===== src/rtl/eeg_dwt_top.sv =====
// rtl/eeg_dwt_top.sv - streaming 4-level Haar DWT with per-band max/min/mean/sum over 128-sample windows
// Pipeline: coefficient capture on the accept edge, stat update one edge later, feature publish the edge after.
module eeg_dwt_top #(
    parameter int DATA_W = 32
) (
    input  logic                     clk,
    input  logic                     rst,
    input  logic                     en,
    input  logic signed [DATA_W-1:0] preprocessed_input,
    output logic signed [DATA_W-1:0] dwt_gamma_max,
    output logic signed [DATA_W-1:0] dwt_gamma_min,
    output logic signed [DATA_W-1:0] dwt_gamma_mean,
    output logic signed [DATA_W-1:0] dwt_gamma_sum,
    output logic signed [DATA_W-1:0] dwt_beta_max,
    output logic signed [DATA_W-1:0] dwt_beta_min,
    output logic signed [DATA_W-1:0] dwt_beta_mean,
    output logic signed [DATA_W-1:0] dwt_beta_sum,
    output logic signed [DATA_W-1:0] dwt_alpha_max,
    output logic signed [DATA_W-1:0] dwt_alpha_min,
    output logic signed [DATA_W-1:0] dwt_alpha_mean,
    output logic signed [DATA_W-1:0] dwt_alpha_sum,
    output logic signed [DATA_W-1:0] dwt_theta_max,
    output logic signed [DATA_W-1:0] dwt_theta_min,
    output logic signed [DATA_W-1:0] dwt_theta_mean,
    output logic signed [DATA_W-1:0] dwt_theta_sum,
    output logic signed [DATA_W-1:0] dwt_delta_max,
    output logic signed [DATA_W-1:0] dwt_delta_min,
    output logic signed [DATA_W-1:0] dwt_delta_mean,
    output logic signed [DATA_W-1:0] dwt_delta_sum,
    output logic                     dwt_valid
);

    localparam int SW = DATA_W + 7;

    function automatic logic signed [DATA_W-1:0] f_avg(input logic signed [DATA_W-1:0] a,
                                                        input logic signed [DATA_W-1:0] b);
        logic signed [DATA_W:0] s;
        s = {a[DATA_W-1], a} + {b[DATA_W-1], b};
        return DATA_W'(s >>> 1);
    endfunction

    function automatic logic signed [DATA_W-1:0] f_dif(input logic signed [DATA_W-1:0] a,
                                                        input logic signed [DATA_W-1:0] b);
        logic signed [DATA_W:0] s;
        s = {a[DATA_W-1], a} - {b[DATA_W-1], b};
        return DATA_W'(s >>> 1);
    endfunction

    logic [6:0]               r_cnt;
    logic signed [DATA_W-1:0] r_h1, r_h2, r_h3, r_h4;
    logic signed [DATA_W-1:0] r_coef [5];
    logic [4:0]               r_cv;
    logic [4:0]               r_cf;
    logic                     r_last;
    logic                     r_fin;
    logic signed [DATA_W-1:0] r_max [5];
    logic signed [DATA_W-1:0] r_min [5];
    logic signed [SW-1:0]     r_sum [5];

    logic signed [DATA_W-1:0] w_a1, w_a2, w_a3, w_a4;
    logic signed [DATA_W-1:0] w_d1, w_d2, w_d3, w_d4;
    logic signed [SW-1:0]     w_ext [5];

    // Whole cascade resolves combinationally on the sample that completes each level's pair.
    assign w_a1 = f_avg(r_h1, preprocessed_input);
    assign w_d1 = f_dif(r_h1, preprocessed_input);
    assign w_a2 = f_avg(r_h2, w_a1);
    assign w_d2 = f_dif(r_h2, w_a1);
    assign w_a3 = f_avg(r_h3, w_a2);
    assign w_d3 = f_dif(r_h3, w_a2);
    assign w_a4 = f_avg(r_h4, w_a3);
    assign w_d4 = f_dif(r_h4, w_a3);

    always_comb begin
        for (int i = 0; i < 5; i++) begin
            w_ext[i] = {{7{r_coef[i][DATA_W-1]}}, r_coef[i]};
        end
    end

    always_ff @(posedge clk) begin
        if (rst) begin
            r_cnt  <= '0;
            r_h1   <= '0;
            r_h2   <= '0;
            r_h3   <= '0;
            r_h4   <= '0;
            r_cv   <= '0;
            r_cf   <= '0;
            r_last <= 1'b0;
            for (int i = 0; i < 5; i++) begin
                r_coef[i] <= '0;
            end
        end else begin
            r_cv   <= '0;
            r_last <= 1'b0;
            if (en) begin
                r_cnt <= r_cnt + 7'd1;
                if (!r_cnt[0])           r_h1 <= preprocessed_input;
                if (r_cnt[1:0] == 2'd1)  r_h2 <= w_a1;
                if (r_cnt[2:0] == 3'd3)  r_h3 <= w_a2;
                if (r_cnt[3:0] == 4'd7)  r_h4 <= w_a3;
                r_coef[0] <= w_d1;
                r_coef[1] <= w_d2;
                r_coef[2] <= w_d3;
                r_coef[3] <= w_d4;
                r_coef[4] <= w_a4;
                r_cv[0]   <= r_cnt[0];
                r_cv[1]   <= &r_cnt[1:0];
                r_cv[2]   <= &r_cnt[2:0];
                r_cv[3]   <= &r_cnt[3:0];
                r_cv[4]   <= &r_cnt[3:0];
                r_cf[0]   <= (r_cnt == 7'd1);
                r_cf[1]   <= (r_cnt == 7'd3);
                r_cf[2]   <= (r_cnt == 7'd7);
                r_cf[3]   <= (r_cnt == 7'd15);
                r_cf[4]   <= (r_cnt == 7'd15);
                r_last    <= &r_cnt;
            end
        end
    end

    // The first coefficient of a window overwrites the stats, so no clear is needed between windows.
    always_ff @(posedge clk) begin
        if (rst) begin
            r_fin <= 1'b0;
            for (int i = 0; i < 5; i++) begin
                r_max[i] <= '0;
                r_min[i] <= '0;
                r_sum[i] <= '0;
            end
        end else begin
            r_fin <= r_last;
            for (int i = 0; i < 5; i++) begin
                if (r_cv[i]) begin
                    if (r_cf[i]) begin
                        r_max[i] <= r_coef[i];
                        r_min[i] <= r_coef[i];
                        r_sum[i] <= w_ext[i];
                    end else begin
                        if (r_coef[i] > r_max[i]) r_max[i] <= r_coef[i];
                        if (r_coef[i] < r_min[i]) r_min[i] <= r_coef[i];
                        r_sum[i] <= r_sum[i] + w_ext[i];
                    end
                end
            end
        end
    end

    always_ff @(posedge clk) begin
        if (rst) begin
            dwt_valid      <= 1'b0;
            dwt_gamma_max  <= '0;
            dwt_gamma_min  <= '0;
            dwt_gamma_mean <= '0;
            dwt_gamma_sum  <= '0;
            dwt_beta_max   <= '0;
            dwt_beta_min   <= '0;
            dwt_beta_mean  <= '0;
            dwt_beta_sum   <= '0;
            dwt_alpha_max  <= '0;
            dwt_alpha_min  <= '0;
            dwt_alpha_mean <= '0;
            dwt_alpha_sum  <= '0;
            dwt_theta_max  <= '0;
            dwt_theta_min  <= '0;
            dwt_theta_mean <= '0;
            dwt_theta_sum  <= '0;
            dwt_delta_max  <= '0;
            dwt_delta_min  <= '0;
            dwt_delta_mean <= '0;
            dwt_delta_sum  <= '0;
        end else begin
            dwt_valid <= r_fin;
            if (r_fin) begin
                dwt_gamma_max  <= r_max[0];
                dwt_gamma_min  <= r_min[0];
                dwt_gamma_mean <= DATA_W'(r_sum[0] >>> 6);
                dwt_gamma_sum  <= DATA_W'(r_sum[0]);
                dwt_beta_max   <= r_max[1];
                dwt_beta_min   <= r_min[1];
                dwt_beta_mean  <= DATA_W'(r_sum[1] >>> 5);
                dwt_beta_sum   <= DATA_W'(r_sum[1]);
                dwt_alpha_max  <= r_max[2];
                dwt_alpha_min  <= r_min[2];
                dwt_alpha_mean <= DATA_W'(r_sum[2] >>> 4);
                dwt_alpha_sum  <= DATA_W'(r_sum[2]);
                dwt_theta_max  <= r_max[3];
                dwt_theta_min  <= r_min[3];
                dwt_theta_mean <= DATA_W'(r_sum[3] >>> 3);
                dwt_theta_sum  <= DATA_W'(r_sum[3]);
                dwt_delta_max  <= r_max[4];
                dwt_delta_min  <= r_min[4];
                dwt_delta_mean <= DATA_W'(r_sum[4] >>> 3);
                dwt_delta_sum  <= DATA_W'(r_sum[4]);
            end
        end
    end

endmodule


===== config.mk =====
export PLATFORM = asap7
export DESIGN_NAME = eeg_dwt_top
export DESIGN_NICKNAME = d
export VERILOG_FILES = /design/src/rtl/eeg_dwt_top.sv
export SDC_FILE = /design/constraint.sdc
export NUM_CORES = 2
export LEC_CHECK = 0
export ABC_AREA = 1
export BUFFER_PORTS_ARGS = -buffer_cell BUFx2_ASAP7_75t_R
export CAP_MARGIN = 20
export CORE_UTILIZATION = 65
export CORNER = TC
export CTS_BUF_LIST = BUFx16f_ASAP7_75t_R
export CTS_CLUSTER_SIZE = 24
export DETAILED_ROUTE_END_ITERATION = 12
export HOLD_SLACK_MARGIN = 8.0
export MAX_ROUTING_LAYER = M5
export PLACE_DENSITY = 0.87
export REMOVE_ABC_BUFFERS = 1
export SETUP_SLACK_MARGIN = 15.0
export SLEW_MARGIN = 0
export SYNTH_ARGS = -nofsm -noshare
export SYNTH_HDL_FRONTEND = slang
export SYNTH_SLANG_ARGS = --single-unit

===== constraint.sdc =====
# times in ps, capacitances in fF
create_clock -name clk -period 3370 [get_ports clk]
set_input_delay 505.5 -clock clk [delete_from_list [all_inputs] [get_ports clk]]
set_output_delay 505.5 -clock clk [all_outputs]
set_load 5 [all_outputs]

==> flow_metrics.env <==
export IMPL_status="finished clean"
export IMPL_relSlewSlack_pct=1.434
export IMPL_place_gp_congestion=0.7079
export IMPL_multi_input_area_um2=741.7
export IMPL_synth_area_leader_cell="DFFHQNx1"
export IMPL_yosysSeqAreaShare_pct=30.28
export IMPL_critPathBufInv=4
export IMPL_cts_hold_buf=0
export IMPL_wire_per_inst_um=2.542
export IMPL_post_route_period_util_pct=46.44
export IMPL_worstMarginPinSlew_ps=315.4
export IMPL_start_kind="primary input"
export IMPL_r2r_slack_ps=2139
export IMPL_wl_m2_mm=9.573
export IMPL_synthTopCellsByArea="DFFHQNx1 (30%), NAND2x1 (8.1%), INVx1 (6.7%), NOR2x1 (6.2%), OA211x2 (5.7%)"
export IMPL_cp_arrival_ps=1635
export IMPL_num_rows=162
export IMPL_placed_cells=11260
export IMPL_cts_buffer_depth=3
export IMPL_dr_wl_m3_mm=14.81
export IMPL_cts_root_buf="BUFx16f"
export IMPL_synth_most_common_cell="INVx1"
export IMPL_cts_buffers_inserted=74
export IMPL_wirelength_mm=28.95
export IMPL_finalNetCount=11010
export IMPL_grt_pass1_vias=83740
export IMPL_clock_sinks=1308
export IMPL_antenna_left=0
export IMPL_max_stage_delay_ps=175
export IMPL_yosysUniqueCellTypes=46
export IMPL_syn_inst=10790
export IMPL_drt_pass1_iterations=5
export IMPL_ios=676
export IMPL_n_antenna_cell=0
export IMPL_worstReg2RegStart="r_h1[1]"
export IMPL_path_clk_slew_ps=19
export IMPL_final_cells=11390
export IMPL_grt_setup_unrepaired="false"
export IMPL_crit_required_ps=3440
export IMPL_die_w_um=46.02
export IMPL_syn_avg_cell_area_um2=0.1167
export IMPL_p_comb_share_pct=31.8
export IMPL_fmax_mhz=639.0
export IMPL_slowest_stage="FAx1"
export IMPL_hpwl_mm=22.47
export IMPL_min_path_type="flip-flop to flip-flop"
export IMPL_cp_top_family="adder cells"
export IMPL_ir_worst_vdd_uv=539.3
export IMPL_finalSetupViolations=0
export IMPL_async_flop_share_pct=0
export IMPL_drive_above_1_share_pct=25.29
export IMPL_die_area_mm2=0.002118
export IMPL_grt_first_pass_wirelength_mm=44.06
export IMPL_end_kind="flip-flop"
export IMPL_seqPwrFrac_pct=40.5
export IMPL_seqCellArea_um2=381.4
export IMPL_yosys_warnings=1
export IMPL_hold_viol_final=0
export IMPL_p_sw_w=0.0004407
export IMPL_h_tree_depth=3
export IMPL_maxCapViolations=0
export IMPL_port_buffers=675
export IMPL_tritoncts="done"
export IMPL_hold_start="r_last"
export IMPL_crit_fanout=5
export IMPL_skew_ps=13.91
export IMPL_drc=0
export IMPL_postCtsSetupBuffers=0
export IMPL_hold_depth=1
export IMPL_synth_top_cell_area_share_pct=30.28
export IMPL_timing_rr_end="r_coef[0][158]"
export IMPL_nFillCells=9385
export IMPL_sw_frac_of_total_pct=35.13
export IMPL_crit_type="primary input to flip-flop"
export IMPL_grt_max_degree=177
export IMPL_grt_usage_pct=20.73
export IMPL_via_per_inst=8.146
export IMPL_dr_total_vias=92780
export IMPL_power_density_mw_per_mm2=958.8
export IMPL_ys_flop_type="DFFHQNx1"
export IMPL_ys_top_cells_by_count="INVx1 (1916), DFFHQNx1 (1308), NAND2x1 (1172)"
export IMPL_area_growth_pct=3.879
export IMPL_cts_resized_gates=0
export IMPL_syn_cell_area_mm2=0.001260
export IMPL_drt_iter0_markers=2194
export IMPL_drv_slew=0
export IMPL_hold_end="r_fin"
export IMPL_worstSkewPairLatency_ps=101
export IMPL_start_util_pct=65.51
export IMPL_crit_top_cell="AOI21x1"
export IMPL_fin_crit_ps=1565
export IMPL_core_area_mm2=0.001923
export IMPL_cellInternalPower_w=0.0008126
export IMPL_die_h_um=46.02
export IMPL_r2r_cells=29
export IMPL_finalPower_w=0.001255
export IMPL_p_clk_share_pct=27.7
export IMPL_m4_length_mm=3.510
export IMPL_p_leak_nw=1244
export IMPL_gr_total_overflow=0
export IMPL_ys_seq_elements=1308
-- sequential cells by signal (all words and copies together), names as in the netlist, 160 cells and up --
signal  flops
r_coef    160
r_max     160
r_min     160
r_sum     181
-- metrics by stage --
| step | instance area [µm²] | util (%) | setup WS [ps] | TNS, ps | hold slack (ps) |
|---|---|---|---|---|---|
| finish | 1308 | 68.05 | 1805 | 0 | 38.66 |
| global route | 1308 | 68.05 | 1773 | 0 | 45.09 |
| CTS | 1308 | 68.01 | 1835 | 0 | 40.60 |
| detailed placement | 1277 | 66.40 | 1735 | 0 | 50.23 |
| global placement | 1277 | 66.40 | 1751 | 0 | 48.09 |
| floorplan | 1210 | - | -191.8 | -96244 | 47.69 |
-- per-layer routing --
metal	part of all wire, %	up-vias	track usage [%]
M7	0	-	-
M6	0	0	-
M5	3.7	0	3.681
M4	12	793	3.676
M3	51	6384	34.34
M2	33	50270	35.52
M1	-	35330	-
-- final cells by class --
cell class | instances | share of cell area [%]
Multi-Input combinational cell | 6852 | 56.69
Sequential cell | 1308 | 29.15
Inverter | 1961 | 6.646
Timing Repair Buffer | 731 | 4.242
Clock buffer | 84 | 2.059
Tap cell | 406 | 0.9048
Clock inverter | 47 | 0.3076
-- layout by cell type (no fill, tap or decap), types with 352 or more instances in the layout --
cell type / count
AO21x1: 688
AOI21x1: 498
BUFx2: 675
DFFHQNx1: 1307
INVx1: 1915
NAND2x1: 1172
NOR2x1: 898
OA211x2: 616
OAI21x1: 513
XOR2x2: 352
-- power groups by stage --
stage	Combinational (W)	Clock, W	Sequential (W)
2_1_floorplan	0.000341	0	0.000518
6_report	0.000399	0.000348	0.000508
4_1_cts	0.000394	0.000348	0.000508
5_1_grt	0.000413	0.000361	0.000508
3_5_place_dp	0.000393	0	0.000523
3_3_place_gp	0.000387	0	0.000523
-- cells by family after synthesis --
family                     count (synthesis)  synth area share, %
adders and majority gates                134                1.646
and+or+nand+nor                         3061                22.66
DFF                                     1308                30.28
xor gates and xnor gates                 512                6.522
AOI/OAI and AO/OA                       3145                28.06
buffers and inverters                   2629                10.83
-- how the worst max path moves through the flow --
stage,end,startpoint,slack (ps),cells after the start
after CTS,r_coef[0][158],preprocessed_input[0],1835,31
after global placement,r_coef[0][158],preprocessed_input[0],1751,31
after floorplan,dwt_alpha_max[0],r_fin,-192,1
after global routing,r_coef[0][158],preprocessed_input[0],1773,31
final,r_coef[0][158],preprocessed_input[0],1805,31
after detailed placement,r_coef[0][158],preprocessed_input[0],1735,31
-- worst register-to-register path, delay by kind of cell (launching register included) --
family          cells  stage delay (ps)
compound gates     14              354
xor+xnor            1               64
fa+ha+maj           5              483
buf+inv             3               82
flops               1               77
simple gates        6              144
Power figures use the tool's default switching activity.
